[src/rtl/addr4u_bist_ctrl.sv]
// BIST controller for 4-bit unsigned adders: sweeps all 256 {a,b} pairs,
// checks each result against a golden a+b and reports the mismatch statistics.
`timescale 1ns/1ps
module addr4u_bist_ctrl #(
    parameter int DUT_LAT = 0,
    parameter int ERR_W   = 9
) (
    input  logic             clk,
    input  logic             rst_n,
    input  logic             start,
    input  logic             abort,
    output logic [3:0]       dut_a,
    output logic [3:0]       dut_b,
    input  logic [4:0]       dut_o,
    output logic             busy,
    output logic             done,
    output logic             pass,
    output logic [ERR_W-1:0] err_count,
    output logic [7:0]       first_fail_vec,
    output logic             first_fail_valid
);

    typedef enum logic [1:0] {IDLE, RUN, DRAIN, DONE} state_t;

    state_t     state;
    logic [7:0] vec;
    logic [1:0] drain_cnt;
    logic       vec_valid;
    logic       flush;
    logic       cmp_vld;
    logic [7:0] cmp_tag;
    logic [4:0] golden;
    logic       miss;

    assign dut_a     = vec[7:4];
    assign dut_b     = vec[3:0];
    assign vec_valid = (state == RUN);
    assign flush     = abort && (state == RUN || state == DRAIN);

    // The vector tag travels through the delay line; golden is rebuilt from
    // the tag at the compare point, which is equivalent to delaying the sum.
    generate
        if (DUT_LAT == 0) begin : g_nodly
            assign cmp_vld = vec_valid;
            assign cmp_tag = vec;
        end else begin : g_dly
            logic [DUT_LAT-1:0] vld_sr;
            logic [7:0]         tag_sr [DUT_LAT];

            // NOTE: the delay line is reset as well, so a stale tag can never
            // produce a compare after reset or abort.
            always_ff @(posedge clk or negedge rst_n) begin
                if (!rst_n) begin
                    vld_sr <= '0;
                    for (int i = 0; i < DUT_LAT; i++) tag_sr[i] <= '0;
                end else if (flush) begin
                    vld_sr <= '0;
                    for (int i = 0; i < DUT_LAT; i++) tag_sr[i] <= '0;
                end else begin
                    vld_sr[0] <= vec_valid;
                    tag_sr[0] <= vec;
                    for (int i = 1; i < DUT_LAT; i++) begin
                        vld_sr[i] <= vld_sr[i-1];
                        tag_sr[i] <= tag_sr[i-1];
                    end
                end
            end

            assign cmp_vld = vld_sr[DUT_LAT-1];
            assign cmp_tag = tag_sr[DUT_LAT-1];
        end
    endgenerate

    assign golden = {1'b0, cmp_tag[7:4]} + {1'b0, cmp_tag[3:0]};
    assign miss   = cmp_vld && (dut_o != golden);

    always_ff @(posedge clk or negedge rst_n) begin
        if (!rst_n) begin
            state            <= IDLE;
            vec              <= '0;
            drain_cnt        <= '0;
            busy             <= 1'b0;
            done             <= 1'b0;
            pass             <= 1'b0;
            err_count        <= '0;
            first_fail_vec   <= '0;
            first_fail_valid <= 1'b0;
        end else begin
            // NOTE: non-blocking last-assignment-wins lets the abort branch
            // below override this compare update within the same edge.
            if (miss) begin
                err_count <= err_count + ERR_W'(1);
                if (!first_fail_valid) begin
                    first_fail_vec   <= cmp_tag;
                    first_fail_valid <= 1'b1;
                end
            end

            case (state)
                IDLE, DONE: begin
                    if (start && !abort) begin
                        state            <= RUN;
                        vec              <= '0;
                        busy             <= 1'b1;
                        done             <= 1'b0;
                        pass             <= 1'b0;
                        err_count        <= '0;
                        first_fail_vec   <= '0;
                        first_fail_valid <= 1'b0;
                    end
                end

                RUN: begin
                    if (vec == 8'hFF) begin
                        vec <= '0;
                        if (DUT_LAT > 0) begin
                            state     <= DRAIN;
                            drain_cnt <= '0;
                        end else begin
                            state <= DONE;
                            busy  <= 1'b0;
                            done  <= 1'b1;
                            pass  <= (err_count == '0) && !miss;
                        end
                    end else begin
                        vec <= vec + 8'd1;
                    end
                end

                DRAIN: begin
                    if (drain_cnt == 2'(DUT_LAT - 1)) begin
                        state <= DONE;
                        busy  <= 1'b0;
                        done  <= 1'b1;
                        pass  <= (err_count == '0) && !miss;
                    end else begin
                        drain_cnt <= drain_cnt + 2'd1;
                    end
                end

                default: state <= IDLE;
            endcase

            if (flush) begin
                state            <= IDLE;
                vec              <= '0;
                drain_cnt        <= '0;
                busy             <= 1'b0;
                done             <= 1'b0;
                pass             <= 1'b0;
                err_count        <= '0;
                first_fail_vec   <= '0;
                first_fail_valid <= 1'b0;
            end
        end
    end

endmodule

[config.mk]
export PLATFORM = asap7
export DESIGN_NAME = addr4u_bist_ctrl
export DESIGN_NICKNAME = d
export VERILOG_FILES = /design/src/rtl/addr4u_bist_ctrl.sv
export SDC_FILE = /design/constraint.sdc
export NUM_CORES = 1
export LEC_CHECK = 0
export BUFFER_PORTS_ARGS = -buffer_cell BUFx2_ASAP7_75t_R
export CAP_MARGIN = 20
export CORE_MARGIN = 1
export CORE_UTILIZATION = 60
export CORNER = BC
export CTS_BUF_LIST = BUFx8_ASAP7_75t_R
export DETAILED_ROUTE_END_ITERATION = 12
export GPL_ROUTABILITY_DRIVEN = 0
export MAX_ROUTING_LAYER = M5
export PLACE_DENSITY = 0.82
export SLEW_MARGIN = 10
export SYNTH_ARGS = -nofsm -noshare
export SYNTH_HDL_FRONTEND = slang
export SYNTH_SLANG_ARGS = --single-unit
[constraint.sdc]
# times in ps, capacitances in fF
create_clock -name clk -period 450 [get_ports clk]
set_input_delay 67.5 -clock clk [delete_from_list [all_inputs] [get_ports clk]]
set_output_delay 67.5 -clock clk [all_outputs]
set_load 5 [all_outputs]
[asap7_excerpts/config.mk]
# Excerpt of asap7/config.mk
# A value set with ?= is a default, which the design's own settings replace.
export DONT_USE_CELLS          = *x1p*_ASAP7* *xp*_ASAP7*
export DONT_USE_CELLS          += SDF* ICG*
export MIN_ROUTING_LAYER       ?= M2
export MIN_CLK_ROUTING_LAYER   ?= M4
export MAX_ROUTING_LAYER       ?= M7
[asap7_excerpts/tech.lef]
# Excerpt of asap7/lef/asap7_tech_1x_201209.lef
LAYER M2
  TYPE ROUTING ;
  DIRECTION HORIZONTAL ;
  WIDTH 0.018 ;
  PITCH 0.045 0.036 ;
END M2
LAYER M3
  TYPE ROUTING ;
  DIRECTION VERTICAL ;
  PITCH 0.036 ;
  WIDTH 0.018 ;
END M3
LAYER M4
  TYPE ROUTING ;
  DIRECTION HORIZONTAL ;
  PITCH 0.048 ;
  WIDTH 0.024 ;
END M4
LAYER M5
  TYPE ROUTING ;
  DIRECTION VERTICAL ;
  PITCH 0.048 ;
  WIDTH 0.024 ;
END M5
LAYER M6
  TYPE ROUTING ;
  DIRECTION HORIZONTAL ;
  PITCH 0.064 ;
  WIDTH 0.032 ;
END M6
LAYER M7
  TYPE ROUTING ;
  DIRECTION VERTICAL ;
  PITCH 0.064 ;
  WIDTH 0.032 ;
  TYPE ROUTING ;
  DIRECTION VERTICAL ;
END M7
# Excerpt of asap7/lef/asap7sc7p5t_28_R_1x_220121a.lef
SITE asap7sc7p5t
  CLASS CORE ;
  SIZE 0.054 BY 0.270 ;
END asap7sc7p5t
[asap7_excerpts/setRC.tcl]
# Excerpt of asap7/setRC.tcl
# kohm/um and fF/um, for estimates until the routed wires are extracted.
set_layer_rc -layer M2 -resistance 4.62311E-02 -capacitance 1.84542E-01
set_layer_rc -layer M3 -resistance 3.63251E-02 -capacitance 1.53955E-01
set_layer_rc -layer M4 -resistance 2.03083E-02 -capacitance 1.89434E-01
set_layer_rc -layer M5 -resistance 1.93005E-02 -capacitance 1.71593E-01
set_layer_rc -layer M6 -resistance 1.18619E-02 -capacitance 1.76146E-01
set_layer_rc -layer M7 -resistance 1.25311E-02 -capacitance 1.47030E-01
set_wire_rc -signal -resistance 3.23151E-02 -capacitance 1.73323E-01
set_wire_rc -clock -resistance 5.13971E-02 -capacitance 1.44549E-01
[asap7_excerpts/cells.lib]
/* Excerpt of the cell library that the flow read, with its values unchanged. It holds, for a
   selection of cell families, the type with the most total area after synthesis of run 1. It also
   covers part of the worst setup path after layout of run 1. Delay tables are given for some arcs
   of that path. Where several tables fit an arc's edges, the slowest sets its delay; tables that
   set no delay on this path are left out. Further tables are examples, with their first few index
   points only. Units and nominal conditions, the same in each file, are given once. Everything else
   is left out. */
/* asap7/lib/NLDM/asap7sc7p5t_AO_RVT_FF_nldm_211120.lib.gz */
library (asap7sc7p5t_AO_RVT_FF_nldm_211120) {
  delay_model : table_lookup;
  capacitive_load_unit (1,ff);
  leakage_power_unit : "1pW";
  time_unit : "1ps";
  voltage_unit : "1V";
  nom_temperature : 0;
  nom_voltage : 0.77;
  operating_conditions (PVT_0P77V_0C) {
    process : 1;
    temperature : 0;
    voltage : 0.77;
  }
  cell (AOI211x1_ASAP7_75t_R) {
    area : 0.17496;
    leakage_power () {
      value : 49.4074;
    }
    pin (Y) {
      direction : output;
      function : "(!A1 * !B * !C) + (!A2 * !B * !C)";
    }
    pin (A1) {
      direction : input;
      capacitance : 0.91577;
    }
    pin (A2) {
      direction : input;
      capacitance : 0.997;
    }
    pin (B) {
      direction : input;
      capacitance : 0.975073;
    }
    pin (C) {
      direction : input;
      capacitance : 1.05968;
    }
  }
}
/* asap7/lib/NLDM/asap7sc7p5t_INVBUF_RVT_FF_nldm_220122.lib.gz */
library (asap7sc7p5t_INVBUF_RVT_FF_nldm_211120) {
  cell (INVx1_ASAP7_75t_R) {
    area : 0.04374;
    leakage_power () {
      value : 32.6162;
    }
    pin (Y) {
      direction : output;
      function : "!A";
    }
    pin (A) {
      direction : input;
      capacitance : 0.683716;
    }
  }
}
/* asap7/lib/NLDM/asap7sc7p5t_SIMPLE_RVT_FF_nldm_211120.lib.gz */
library (asap7sc7p5t_SIMPLE_RVT_FF_nldm_250407) {
  lu_table_template (delay_template_7x7) {
    variable_1 : input_net_transition;
    variable_2 : total_output_net_capacitance;
  }
  cell (FAx1_ASAP7_75t_R) {
    area : 0.20412;
    pin (CON) {
      direction : output;
      function : "(!A * !B) + (!A * !CI) + (!B * !CI)";
    }
    pin (SN) {
      direction : output;
      function : "(A * B * !CI) + (A * !B * CI) + (!A * B * CI) + (!A * !B * !CI)";
      timing () {
        related_pin : "CI";
        timing_sense : positive_unate;
        timing_type : combinational;
        when : "(!A * B)";
        cell_fall (delay_template_7x7) {
          index_1 ("5, 10, 20, 40, 80, 160, 320");
          index_2 ("0.72, 1.44, 2.88, 5.76, 11.52, 23.04, 46.08");
          values ( \
            "26.2513, 35.3848, 53.402, 89.0951, 160.297, 302.656, 587.313", \
            "27.638, 36.8233, 54.9027, 90.6886, 161.961, 304.28, 588.675", \
            "30.5261, 39.8049, 57.9584, 93.8075, 165.103, 307.413, 591.867", \
            "35.7476, 45.6047, 64.1416, 100.149, 171.524, 313.858, 598.42", \
            "43.4081, 54.8763, 75.4232, 112.767, 184.471, 326.955, 611.678", \
            "54.2142, 67.8727, 92.079, 134.595, 209.984, 353.174, 637.708", \
            "69.7499, 86.1384, 115.123, 165.58, 252.409, 404.132, 690.442" \
          );
        }
      }
    }
    pin (A) {
      direction : input;
      capacitance : 2.04328;
    }
    pin (B) {
      direction : input;
      capacitance : 2.24198;
    }
    pin (CI) {
      direction : input;
      capacitance : 1.65129;
    }
  }
  cell (NAND2x2_ASAP7_75t_R) {
    area : 0.1458;
    pin (Y) {
      direction : output;
      function : "(!A) + (!B)";
      timing () {
        related_pin : "B";
        timing_sense : negative_unate;
        timing_type : combinational;
        cell_rise (delay_template_7x7) {
          index_1 ("5, 10, 20, 40, 80, 160, 320");
          index_2 ("1.44, 2.88, 5.76, 11.52, 23.04, 46.08, 92.16");
          values ( \
            "6.34255, 8.44249, 12.4331, 20.1678, 35.4578, 65.9191, 126.773", \
            "7.92297, 10.0419, 14.0515, 21.8378, 37.182, 67.673, 128.519", \
            "10.1703, 12.9648, 17.418, 25.23, 40.6147, 71.1516, 132.055", \
            "13.4707, 17.103, 22.9483, 32.1045, 47.5638, 78.1597, 139.102", \
            "18.4065, 23.1983, 30.8732, 42.9056, 61.3501, 92.3147, 153.208", \
            "26.0384, 32.2279, 42.4121, 58.3301, 82.613, 119.963, 181.664", \
            "38.362, 46.5426, 59.8287, 80.7345, 113.105, 162.384, 237.035" \
          );
        }
      }
    }
    pin (A) {
      direction : input;
      capacitance : 2.09909;
    }
    pin (B) {
      direction : input;
      capacitance : 2.22176;
    }
  }
  cell (XOR2x2_ASAP7_75t_R) {
    area : 0.16038;
    pin (Y) {
      direction : output;
      function : "(A * !B) + (!A * B)";
      timing () {
        related_pin : "A";
        timing_sense : positive_unate;
        timing_type : combinational;
        when : "!B";
        cell_fall (delay_template_7x7) {
          index_1 ("5, 10, 20, 40, 80, 160, 320");
          index_2 ("1.44, 2.88, 5.76, 11.52, 23.04, 46.08, 92.16");
          values ( \
            "18.7489, 21.3266, 25.5636, 32.9249, 46.6309, 73.4954, 126.992", \
            "20.2846, 22.86, 27.0952, 34.4645, 48.1726, 75.0396, 128.57", \
            "23.4707, 26.0325, 30.2648, 37.6291, 51.3328, 78.2185, 131.709", \
            "28.8609, 31.5017, 35.8033, 43.1942, 56.9436, 83.8125, 137.337", \
            "36.4853, 39.239, 43.6695, 51.2201, 65.0607, 91.9903, 145.508", \
            "47.3014, 50.3441, 55.0196, 62.7482, 76.6215, 103.519, 157.153", \
            "63.3813, 66.7317, 71.8856, 79.9796, 93.9777, 120.892, 174.429" \
          );
        }
      }
    }
    pin (A) {
      direction : input;
      capacitance : 0.995826;
    }
    pin (B) {
      direction : input;
      capacitance : 1.08174;
    }
  }
}
/* asap7/lib/NLDM/asap7sc7p5t_SEQ_RVT_FF_nldm_220123.lib */
library (asap7sc7p5t_SEQ_RVT_FF_nldm_220123) {
  power_lut_template (passive_power_template_7x1) {
    variable_1 : input_transition_time;
  }
  cell (DFFASRHQNx1_ASAP7_75t_R) {
    area : 0.37908;
    leakage_power () {
      value : 190.671;
    }
    pin (QN) {
      direction : output;
      function : "IQN";
    }
    pin (CLK) {
      direction : input;
      capacitance : 0.503152;
      internal_power () {
        when : "(!D * !RESETN * !SETN * !QN)";
        rise_power (passive_power_template_7x1) {
          index_1 ("5, 10");
          values ( \
            "0.3345, 0.32966" \
          );
        }
      }
    }
    pin (D) {
      direction : input;
      capacitance : 0.623429;
    }
    pin (RESETN) {
      direction : input;
      capacitance : 0.802909;
    }
    pin (SETN) {
      direction : input;
      capacitance : 1.16446;
    }
    ff (IQN,IQNN) {
      clear : "!SETN";
      clocked_on : "CLK";
      next_state : "!D";
      preset : "!RESETN";
    }
  }
}
# Yosys cells after proc, flatten, opt, wreduce, memory -nomap -nowiden
# Index checks and enable logic that the tools add are counted.
# totals
elab_cells	77
in_bits	9
reg_bits	33
# classes
n_eq_ne	10
mux	39
addsub	4
reduce_logical	15
# ops
operator	count
8-bit 2-to-1 mux	8
9-bit 2-to-1 mux	4
8-bit case mux with 2 select lines	1
1-bit 2-to-1 mux	15
2-bit 2-to-1 mux	7
9-bit by 1-bit adder with 9-bit output, second input constant	1
9-bit logical NOT	1
1-bit case mux with 3 select lines	3
8-bit by 1-bit adder with 8-bit output, second input constant	1
8-bit == test, second input constant	1
2-bit == test, second input constant	3
3-bit by 2-bit != test with 1-bit output, second input constant	2
2-bit case mux with 3 select lines	1
4-bit by 4-bit adder with 5-bit output	1
5-bit != test	1
1-bit logical AND	4
2-bit AND reduction	2
3-bit != test, second input constant	1
3-bit AND reduction	1
3-bit nonzero test	1
2-bit by 1-bit adder with 2-bit output, second input constant	1
2-bit by 1-bit == test with 1-bit output, second input constant	1
1-bit logical NOT	2
2-bit logical NOT	1
other kinds (4)	4

# Longest topological paths before layout
# Gate-level depths: netlist of run 1.
# depth
depth_word	8
mapped_depth	11
ltp_nobuf	9

# Least setup slack after synthesis of run 1
# OpenSTA, ideal clock, no wires.
# synth_timing
kind	reg2reg
start	register vec[4], in the netlist cmp_tag[4]
end	register err_count[1]
stages_incl_launch_ff	12
required_ps	435.2
setup_time_ps	14.8
slack_ps	165.2
path_buffers	2
t_arrival_ps	269.9
synth_period_minus_slack_ps	284.8
path_cell_list	DFFASRHQNx1 -> BUFx3 -> OR2x2 -> MAJx2 -> MAJx2 -> FAx1 -> XOR2x2 -> OR3x1 -> OA31x2 -> BUFx3 -> NAND2x1 -> AND3x1
# synth_via
elab_chain_cells	7
# synth_lines
element	line	text
start, declared	26	logic [7:0] vec;
start signal, assigned	126	vec <= vec + 8'd1;
4-bit by 4-bit adder with 5-bit output (*)	74	assign golden = {1'b0, cmp_tag[7:4]} + {1'b0, cmp_tag[3:0]};
5-bit != test (*)	75	assign miss = cmp_vld && (dut_o != golden);
1-bit logical AND (*)	75	
9-bit 2-to-1 mux (*)	91	if (miss) begin
9-bit 2-to-1 mux	101	if (start && !abort) begin
9-bit 2-to-1 mux (*)	99	case (state)
9-bit 2-to-1 mux (*)	144	if (flush) begin
end signal, assigned	92	err_count <= err_count + ERR_W'(1);
end, declared	18	output logic [ERR_W-1:0] err_count,
# Mark *: on every way between the ends. The rest lies on a longest branch, timed or not.
# A chain may end at the register's enable or synchronous reset.

# Worst setup path after layout of run 1
# layout_timing
start	register vec[0], in the netlist cmp_tag[0]
end	register first_fail_vec[1]
# layout_via
elab_chain_cells	7
# layout_lines
element	line	text
4-bit by 4-bit adder with 5-bit output (*)	74	
5-bit != test (*)	75	
1-bit logical AND (*)	75	
8-bit 2-to-1 mux (*)	91	
8-bit 2-to-1 mux	101	
8-bit 2-to-1 mux (*)	99	
8-bit 2-to-1 mux (*)	144	
end signal, assigned	94	first_fail_vec <= cmp_tag;
end, declared	19	output logic [7:0] first_fail_vec,
# Marked as above.

# Cells and area after synthesis of run 1, for the excerpt's cell types
# synth_cell_usage
cell	count	area_um2
DFFASRHQNx1	32	12.131
AOI211x1	9	1.575
INVx1	33	1.443
XOR2x2	7	1.123
FAx1	2	0.408
NAND2x2	2	0.292
types not in the excerpt (36)	125	13.195
all cells	210	30.166

# Cell delays on the worst setup path of the routed design of run 1
# Extracted parasitics: loads include the wires, and delays are computed at the effective capacitance, not at the whole load.
# layout_launch
kind	reg2reg
launch_clock_arrival_ps	35.7
# layout_arcs
cell	arc	edges	wire_delay_in_ps	in_slew_ps	load_fF	cell_delay_ps	t_out_ps
DFFASRHQNx1	CLK -> QN	rise -> fall	0.0	11.3	6.97	61.2	96.8
OR2x2	B -> Y	fall -> fall	0.3	48.2	3.01	29.3	126.5
MAJx2	C -> Y	fall -> fall	0.1	13.1	1.22	21.2	147.8
MAJx2	C -> Y	fall -> fall	0.1	9.6	1.73	21.2	169.1
FAx1	CI -> SN	fall -> fall	0.1	10.8	1.10	32.6	201.8
XOR2x2	A -> Y	fall -> fall	0.1	30.3	2.15	27.5	229.4
OR3x1	B -> Y	fall -> fall	0.1	11.0	1.88	24.3	253.7
OA31x2	A1 -> Y	fall -> fall	0.2	14.6	12.42	33.4	287.3
NAND2x2	B -> Y	fall -> rise	1.0	38.0	8.86	26.9	315.2
AOI211x1	A2 -> Y	rise -> fall	0.8	42.7	0.79	21.2	337.1
# layout_path_end
t_arrival_ps	337.2
required_ps	477.1
slack_ps	139.9

==> results of run 1 <==
## kinds of logic (layout without fill, tap and decap cells)
group	Yosys count	in the layout	share of synthesized area
AND/OR/NAND/NOR	58	58	0.187
XOR/XNOR	11	11	0.0585
other	1	32	0.00145
buffers and inverters	49	80	0.0981
adder cells (fa/ha/maj)	4	4	0.0222
flip-flops	32	32	0.402
AO/OA/AOI/OAI	55	55	0.231
## sequential cells by signal, indices dropped and copies added (netlist names)
| signal | count |
|---|---|
| done | 1 |
| cmp_tag | 8 |
| first_fail_valid | 1 |
| pass | 1 |
| err_count | 9 |
| drain_cnt | 2 |
| busy | 1 |
| first_fail_vec | 8 |
| state | 1 |
## routing by layer
layer	up-vias	part of all wire	track usage
M1	795	-	-
M2	1161	0.38	0.204
M3	129	0.48	0.165
M4	24	0.11	0.0290
M5	0	0.026	0.0238
M6	0	0	-
M7	-	0	-
## path summary, 6_finish.rpt
check,end,slack (ps),cells past startpoint
worst max-delay path,first_fail_vec[1]$_DFF_PN0_,140,9
min in group asynchronous,busy$_DFFE_PN0P_,45,1
worst max register to register,first_fail_vec[1]$_DFF_PN0_,140,9
max in group asynchronous,err_count[7]$_DFF_PN0_,378,1
worst min register to register,busy$_DFFE_PN0P_,38,1
worst min-delay path,busy$_DFFE_PN0P_,38,1
## through the flow
step	total power (µW)	instance area, µm²	worst slack, ps	instances	hold WS [ps]
global route	609	35.5	133	322	40.0
floorplan	459	31.5	165	241	37.0
global placement	489	34.3	150	314	37.8
detailed placement	491	34.3	144	314	38.1
finish	589	35.5	140	322	38.4
CTS	591	35.5	141	322	38.4
## report_power, final
part           internal (µW)  switching [µW]
Sequential               125            44.2
Combinational            135             185
Clock                   61.5            38.5
## worst max-delay path, stage by stage (launching register included)
cell         delay (ps)
DFFASRHQNx1          61
OR2x2                29
MAJx2                21
MAJx2                21
FAx1                 33
XOR2x2               27
OR3x1                24
OA31x2               33
NAND2x2              27
AOI211x1             21
## layout by cell type, fill, tap and decap left out, types with 3 or more instances in the layout
cell type | Yosys | layout
OR2x2 | 4 | 4
INVx1 | 33 | 33
OA21x2 | 10 | 10
OR4x1 | 3 | 3
OA211x2 | 6 | 6
AND2x2 | 3 | 3
AOI21x1 | 3 | 3
NOR2x1 | 5 | 5
AND3x1 | 16 | 16
AND4x1 | 3 | 3
AO21x1 | 10 | 10
OAI21x1 | 9 | 9
OR3x1 | 8 | 8
NAND2x1 | 6 | 6
BUFx2 | 4 | 37
XOR2x2 | 7 | 7
TIEHIx1 | 1 | 32
DFFASRHQNx1 | 32 | 32
BUFx8 | 0 | 6
XNOR2x2 | 4 | 4
AOI211x1 | 9 | 9
## area by class of cell
type	count	area [µm²]
Tap cell	50	1.46
Clock buffer	6	1.05
Timing Repair Buffer	37	2.70
Sequential cell	32	12.1
Inverter	35	1.62
Clock inverter	2	0.117
Fill cell	284	11.9
Tie cell	32	1.40
Multi-Input combinational cell	128	15.0
==> summary.txt, run 1 <==
Gr ovfl total - 0
Peak supply drop - 3.31 mV
Antenna Violating Nets Remaining - 0
Resized cells post-CTS - 0
CTS tree - done
Critical path origin - cmp_tag[0]$_DFFE_PN0P_
TNS Setup - 0 ps
Core Rows - 25
Die extent in y - 9.09 µm
Synth warn - 1
Core area - 47.4 µm²
Worst min path class - flip-flop to flip-flop
Largest net degree at the start of global routing - 33
Area contributors post-synth - DFFASRHQNx1 (40%), AOI211x1 (5.2%), INVx1 (4.8%), AND3x1 (4.6%), XOR2x2 (3.7%)
CTS sink cnt - 32
CTS Hold Buffers Added - 0
DR vias - 2,109
Max-slew violation count - 0
Drt pass-1 iters - 3
Drt wl/cell - 1.67 µm
Die Wd - 9.09 µm
Final Util - 0.749
Static Leak - 0.0171 µW
WL final - 537 µm
Synth-to-layout area growth - 17.7%
Area leader, netlist - DFFASRHQNx1
I/O pin total - 38
Worst skew pair latency - 36 ps
Nets - 282
Max-slew headroom - 0.570
ANT cells - 0
Wl on M2 - 202 µm
Vias in the first global route - 1,915
DP Wirelength - 411 µm
Worst r2r src - cmp_tag[0]$_DFFE_PN0P_
DR WL M4 - 60 µm
Worst-margin pin slew - 138 ps
Mapped Area - 30.2 µm²
Ys async rst share - 1.00
Clock buffer depth - 2
Layout cell share with drive strength beyond 1 - 0.338
Post-synthesis register bit count - 32
Final worst path period need - 310 ps
Setup CP Type - flip-flop to flip-flop
Maximum fanout along the worst path - 14
TritonCTS buffer count - 5
Final Hold Viols - 0
GRT Total Usage - 0.112
Initial Util - 0.637
Post-synth top flop - DFFASRHQNx1
RSZ-0062 raised after global routing - false
Mapped Cells - 210
DRC violations left - 0
Clock Skews - 1.87 ps
IO Port Bufs - 37
Count leader, synth - INVx1
Critical Path RT - 477 ps
Final worst-path cycle share - 0.689
Synth top cells by count - INVx1 (33), DFFASRHQNx1 (32), AND3x1 (16)
Drt first-iter violations - 19
Outcome - finished clean
Post-CTS Setup Bufs - 0
Setup violators final - 0
Power Density - 16,600 nW/µm²
Worst Setup End Kind - flip-flop
WP data arrival - 337 ps
CTS clk-pin slew, worst paths - 11 ps
CTS H-tree lvls - 2
Fmax - 3.22 GHz
Min-delay src - busy$_DFFE_PN0P_
Routed wire length on M3 - 258 µm
Startpoint types - flip-flop
Library cells used by synthesis - 42
Die area - 82.6 µm²
CTS Root Buffer Type - BUFx8
Via density - 6.55
Global-route wire length before repair - 886 µm
Syn_area_per_cell - 0.144 µm²
MaxCap Viol Count - 0
Top cell type's share of synthesized area - 0.402
Sequential area share after synthesis - 0.402
Note: power is estimated with default switching activity, not from simulation.
==> run 2, diff against run 1 <==
--- a/config.mk
+++ b/config.mk
@@ -8,13 +8,13 @@
 export BUFFER_PORTS_ARGS = -buffer_cell BUFx2_ASAP7_75t_R
 export CAP_MARGIN = 20
 export CORE_MARGIN = 1
-export CORE_UTILIZATION = 60
+export CORE_UTILIZATION = 59
 export CORNER = BC
 export CTS_BUF_LIST = BUFx8_ASAP7_75t_R
 export DETAILED_ROUTE_END_ITERATION = 12
 export GPL_ROUTABILITY_DRIVEN = 0
 export MAX_ROUTING_LAYER = M5
-export PLACE_DENSITY = 0.82
+export PLACE_DENSITY = 0.81
 export SLEW_MARGIN = 10
 export SYNTH_ARGS = -nofsm -noshare
 export SYNTH_HDL_FRONTEND = slang
==> constraint.sdc (replaced) <==
# times in ps, capacitances in fF
create_clock -name clk -period 310 [get_ports clk]
set_input_delay 46.5 -clock clk [delete_from_list [all_inputs] [get_ports clk]]
set_output_delay 46.5 -clock clk [all_outputs]
set_load 5 [all_outputs]
==> run 2 against run 1 <==
Clock power is 26% higher. Count of clock-buffer cells in the layout down 1. Wire length is 5.8% lower. Critical endpoint is now err_count[7]$_DFF_PN0_. Highest routed layer unchanged.
==> summary.txt, run 2 (synthesized netlist as in run 1, its figures left out) <==
Worst Setup End Kind - flip-flop
Outcome - finished clean
DRC violations left - 0
Worst-margin pin slew - 104 ps
DP Wirelength - 403 µm
Peak supply drop - 5.23 mV
Static Leak - 0.0178 µW
CTS clk-pin slew, worst paths - 10 ps
Die Wd - 9.15 µm
Global-route wire length before repair - 841 µm
MaxCap Viol Count - 0
Area after DPL - 35.0 µm²
Biggest register - err_count
TNS Setup - 0 ps
DR vias - 2,064
Worst R2R Setup Slack - 30 ps
Register area - 12.1 µm²
Fin area - 36.0 µm²
Initial Util - 0.607
Core area - 49.7 µm²
Max-slew headroom - 0.674
Largest net degree at the start of global routing - 33
ANT cells - 0
Resized cells post-CTS - 0
Post-CTS Setup Bufs - 0
Final worst-path cycle share - 0.904
Startpoint types - flip-flop
Setup CP Type - flip-flop to flip-flop
TritonCTS buffer count - 5
IO Port Bufs - 37
Maximum fanout along the worst path - 8
Placed cells - 323
Fmax - 3.57 GHz
Vias in the first global route - 1,912
Finished Layout Cells - 330
Layout cell share with drive strength beyond 1 - 0.349
Clock buffer depth - 2
I/O pin total - 38
GRT Total Usage - 0.0994
Nets - 289
Worst min path class - primary input to asynchronous set/reset pin
Drt wl/cell - 1.53 µm
Core Rows - 26
RSZ-0062 raised after global routing - false
Setup violators final - 0
Antenna Violating Nets Remaining - 0
Max-slew violation count - 0
Via density - 6.25
Worst skew pair latency - 35 ps
Drt first-iter violations - 15
Drt pass-1 iters - 3
Die extent in y - 9.15 µm
CTS Root Buffer Type - BUFx8
WP data arrival - 301 ps
Commonest non-fill, non-tap cell in the layout - BUFx2
Final Hold Viols - 0
Commonest cells after routing, fill and taps aside - BUFx2 (37), INVx1 (34), DFFASRHQNx1 (32), TIEHIx1 (32), AND3x1 (16)
WL final - 506 µm
Number of flip-flops in the largest register - 9
Power Density - 23,600 nW/µm²
CTS Hold Buffers Added - 0
Die area - 83.7 µm²
Clock Skews - 1.55 ps
CTS tree - done
Final worst path period need - 280 ps
Critical Path RT - 331 ps
Filler cells - 278
Multi-input gate area - 15.0 µm²
CTS sink cnt - 32
Synth-to-layout area growth - 19.3%
CTS H-tree lvls - 2
Gr ovfl total - 0
## run 2: layout make-up
cell class	instances	share of cell area
well taps	52	0.0421
clock buffers	5	0.0243
inverters	35	0.0450
clock inverters	2	0.00284
repair buffers	44	0.0920
flip-flops and latches	32	0.337
multi-input cells	128	0.418
tie cells	32	0.0389
## run 2: power by group
| group | leakage [µW] | switching, µW | internal, µW |
|---|---|---|---|
| registers | 0.00340 | 50.3 | 181 |
| clock network | 0.000810 | 51.8 | 74.6 |
| logic | 0.0136 | 284 | 207 |
| total | 0.0178 | 386 | 463 |
## run 2: routing by layer
layer,share of wire,track usage,up-vias,wire length (µm)
M5,0.042,0.0320,0,21
M6,0,-,0,0
M2,0.39,0.182,1105,198
M1,-,-,809,-
M4,0.085,0.0206,29,43
M7,0,-,-,0
M3,0.48,0.141,121,244
## run 2: worst paths after layout
kind | start | to | depth (start not counted)
max | cmp_tag[0]$_DFFE_PN0P_ | err_count[7]$_DFF_PN0_ | 9
min | rst_n | first_fail_vec[4]$_DFF_PN0_ | 1
max reg2reg | cmp_tag[0]$_DFFE_PN0P_ | err_count[7]$_DFF_PN0_ | 9
min reg2reg | busy$_DFFE_PN0P_ | busy$_DFFE_PN0P_ | 1
max in group asynchronous | rst_n | state[0]$_DFFE_PN0P_ | 1
min in group clk | abort | state[0]$_DFFE_PN0P_ | 2
## run 2: worst max-delay path, stage by stage, from the launching register on
cell and delay (ps):
DFFASRHQNx1 42, OR2x2 23, MAJx2 21, MAJx2 21, FAx1 32, XOR2x2 27
OR3x1 24, OR3x1 36, NAND2x1 19, AND3x1 20
## run 2: through the flow
stage	total power, µW	setup WS [ps]	utilization	hold slack (ps)
after CTS	851	29.8	0.725	29.0
final	849	29.9	0.725	27.3
after detailed placement	725	31.6	0.705	38.1
after floorplan	666	25.2	-	29.6
after global placement	723	35.4	0.705	37.8
after global routing	877	20.8	0.725	29.4
==> run 3, diff against run 2 <==
--- a/config.mk
+++ b/config.mk
@@ -14,7 +14,7 @@
 export DETAILED_ROUTE_END_ITERATION = 12
 export GPL_ROUTABILITY_DRIVEN = 0
 export MAX_ROUTING_LAYER = M5
-export PLACE_DENSITY = 0.81
+export PLACE_DENSITY = 0.93
 export SLEW_MARGIN = 10
 export SYNTH_ARGS = -nofsm -noshare
 export SYNTH_HDL_FRONTEND = slang
==> constraint.sdc (replaced) <==
# times in ps, capacitances in fF
create_clock -name clk -period 310 [get_ports clk]
set_input_delay 46.5 -clock clk [delete_from_list [all_inputs] [get_ports clk]]
set_output_delay 46.5 -clock clk [all_outputs]
set_load 2 [all_outputs]
==> run 3 against run 2 <==
Global-route usage up 0.67 points. Non-clock buffer count is the same. Critical path depth stayed put. Clock power about the same. Critical path type unchanged. Critical endpoint is now first_fail_vec[3]$_DFF_PN0_. Highest routed layer unchanged.
==> summary.txt, run 3 (synthesized netlist as in run 1, its figures left out) <==
Final Hold Viols - 0
Max-slew headroom - 0.656
Antenna Violating Nets Remaining - 0
CTS Hold Buffers Added - 0
CTS H-tree lvls - 2
Total Power - 811 µW
Global-route wire length before repair - 903 µm
DR WL M4 - 45 µm
Die area - 83.7 µm²
TNS Setup - 0 ps
Layout cell share with drive strength beyond 1 - 0.349
Drt pass-1 iters - 4
Synth-to-layout area growth - 19.3%
Drt first-iter violations - 33
Highest metal used - M5
Clock Power Share - 0.155
Via density - 6.18
WL final - 525 µm
Outcome - finished clean
P_sw - 349 µW
Filler cells - 267
Fmax - 3.55 GHz
Wl on M2 - 190 µm
Vias in the first global route - 1,988
Worst min path class - primary input to asynchronous set/reset pin
CTS sink cnt - 32
Clock Skews - 1.67 ps
Core area - 49.7 µm²
IO Port Bufs - 37
Biggest register - err_count
Die Wd - 9.15 µm
Setup violators final - 0
Commonest non-fill, non-tap cell in the layout - BUFx2
WP data arrival - 309 ps
RSZ-0062 raised after global routing - false
Commonest cells after routing, fill and taps aside - BUFx2 (37), INVx1 (34), DFFASRHQNx1 (32), TIEHIx1 (32), AND3x1 (16)
Nets - 289
DR vias - 2,041
GRT Total Usage - 0.106
Number of flip-flops in the largest register - 9
Internal - 462 µW
TritonCTS buffer count - 5
Die extent in y - 9.15 µm
Seq pwr share - 0.286
Comb pwr share - 0.558
Initial Util - 0.607
CTS Root Buffer Type - BUFx8
Maximum fanout along the worst path - 14
Switching power share of the total - 0.430
Final worst-path cycle share - 0.910
Startpoint types - flip-flop
Worst Setup End Kind - flip-flop
MaxCap Viol Count - 0
Worst skew pair latency - 35 ps
Resized cells post-CTS - 0
I/O pin total - 38
Worst-margin pin slew - 110 ps
Final worst path period need - 282 ps
CTS tree - done
ANT cells - 0
Peak supply drop - 5.17 mV
Max-slew violation count - 0
DRC violations left - 0
DP Wirelength - 428 µm
Core Rows - 26
Routed wire length on M3 - 266 µm
CTS clk-pin slew, worst paths - 10 ps
Drt wl/cell - 1.59 µm
Setup CP Type - flip-flop to flip-flop
Post-CTS Setup Bufs - 0
Clock buffer depth - 2
Static Leak - 0.0178 µW
Gr ovfl total - 0
Largest net degree at the start of global routing - 33
Critical Path RT - 337 ps
Power Density - 22,500 nW/µm²
==> run 3: cell counts in the layout (fill, tap and decap cells not counted) <==
No cell type changed its count.
==> run 3: cell type report <==
type | instances | area [µm²] | area share
tie | 32 | 1.40 | 0.0389
inverter | 35 | 1.62 | 0.0450
multi-input combinational | 128 | 15.0 | 0.418
tap | 52 | 1.52 | 0.0421
clock inverter | 2 | 0.102 | 0.00284
sequential | 32 | 12.1 | 0.337
timing repair buffer | 44 | 3.31 | 0.0920
clock buffer | 5 | 0.875 | 0.0243
==> run 3: metrics by stage <==
stage | util | std cells | hold slack, ps | setup slack [ps] | area, µm²
final | 0.725 | 330 | 24.5 | 28.0 | 36.0
after global routing | 0.725 | 330 | 25.9 | 17.8 | 36.0
after CTS | 0.725 | 330 | 29.1 | 28.9 | 36.0
after detailed placement | 0.705 | 323 | 38.1 | 31.1 | 35.0
after global placement | 0.705 | 323 | 37.9 | 35.4 | 35.0
after floorplan | - | 241 | 29.6 | 25.2 | 31.5
==> run 3: worst paths after layout <==
check | start | endpoint | slack, ps | depth (start not counted)
worst max register to register | cmp_tag[4]$_DFFE_PN0P_ | first_fail_vec[3]$_DFF_PN0_ | 28 | 9
worst min register to register | busy$_DFFE_PN0P_ | busy$_DFFE_PN0P_ | 38 | 1
min in group clk | abort | state[0]$_DFFE_PN0P_ | 29 | 2
max in group asynchronous | rst_n | cmp_tag[6]$_DFFE_PN0P_ | 259 | 1
worst max-delay path | cmp_tag[4]$_DFFE_PN0P_ | first_fail_vec[3]$_DFF_PN0_ | 28 | 9
worst min-delay path | rst_n | drain_cnt[1]$_DFFE_PN0P_ | 24 | 1
==> run 3: power groups by stage <==
stage / Combinational (µW) / Sequential [µW] / Clock [µW]
final: 453 / 232 / 126
after floorplan: 415 / 213 / 0
after CTS: 454 / 232 / 127
after detailed placement: 452 / 234 / 0
after global placement: 447 / 233 / 0
after global routing: 474 / 236 / 131
==> run 3: layer usage <==
| layer | global-route usage | vias up |
|---|---|---|
| M1 | - | 808 |
| M3 | 0.164 | 129 |
| M6 | - | 0 |
| M4 | 0.0196 | 28 |
| M2 | 0.183 | 1076 |
| M5 | 0.0295 | 0 |
| M7 | - | - |
==> run 3: critical path: stages (launching register included) <==
cell	delay, ps
DFFASRHQNx1	42
OR2x2	22
MAJx2	21
MAJx2	21
FAx1	33
XOR2x2	28
OR3x1	25
OA31x2	33
NAND2x2	27
AOI211x1	21
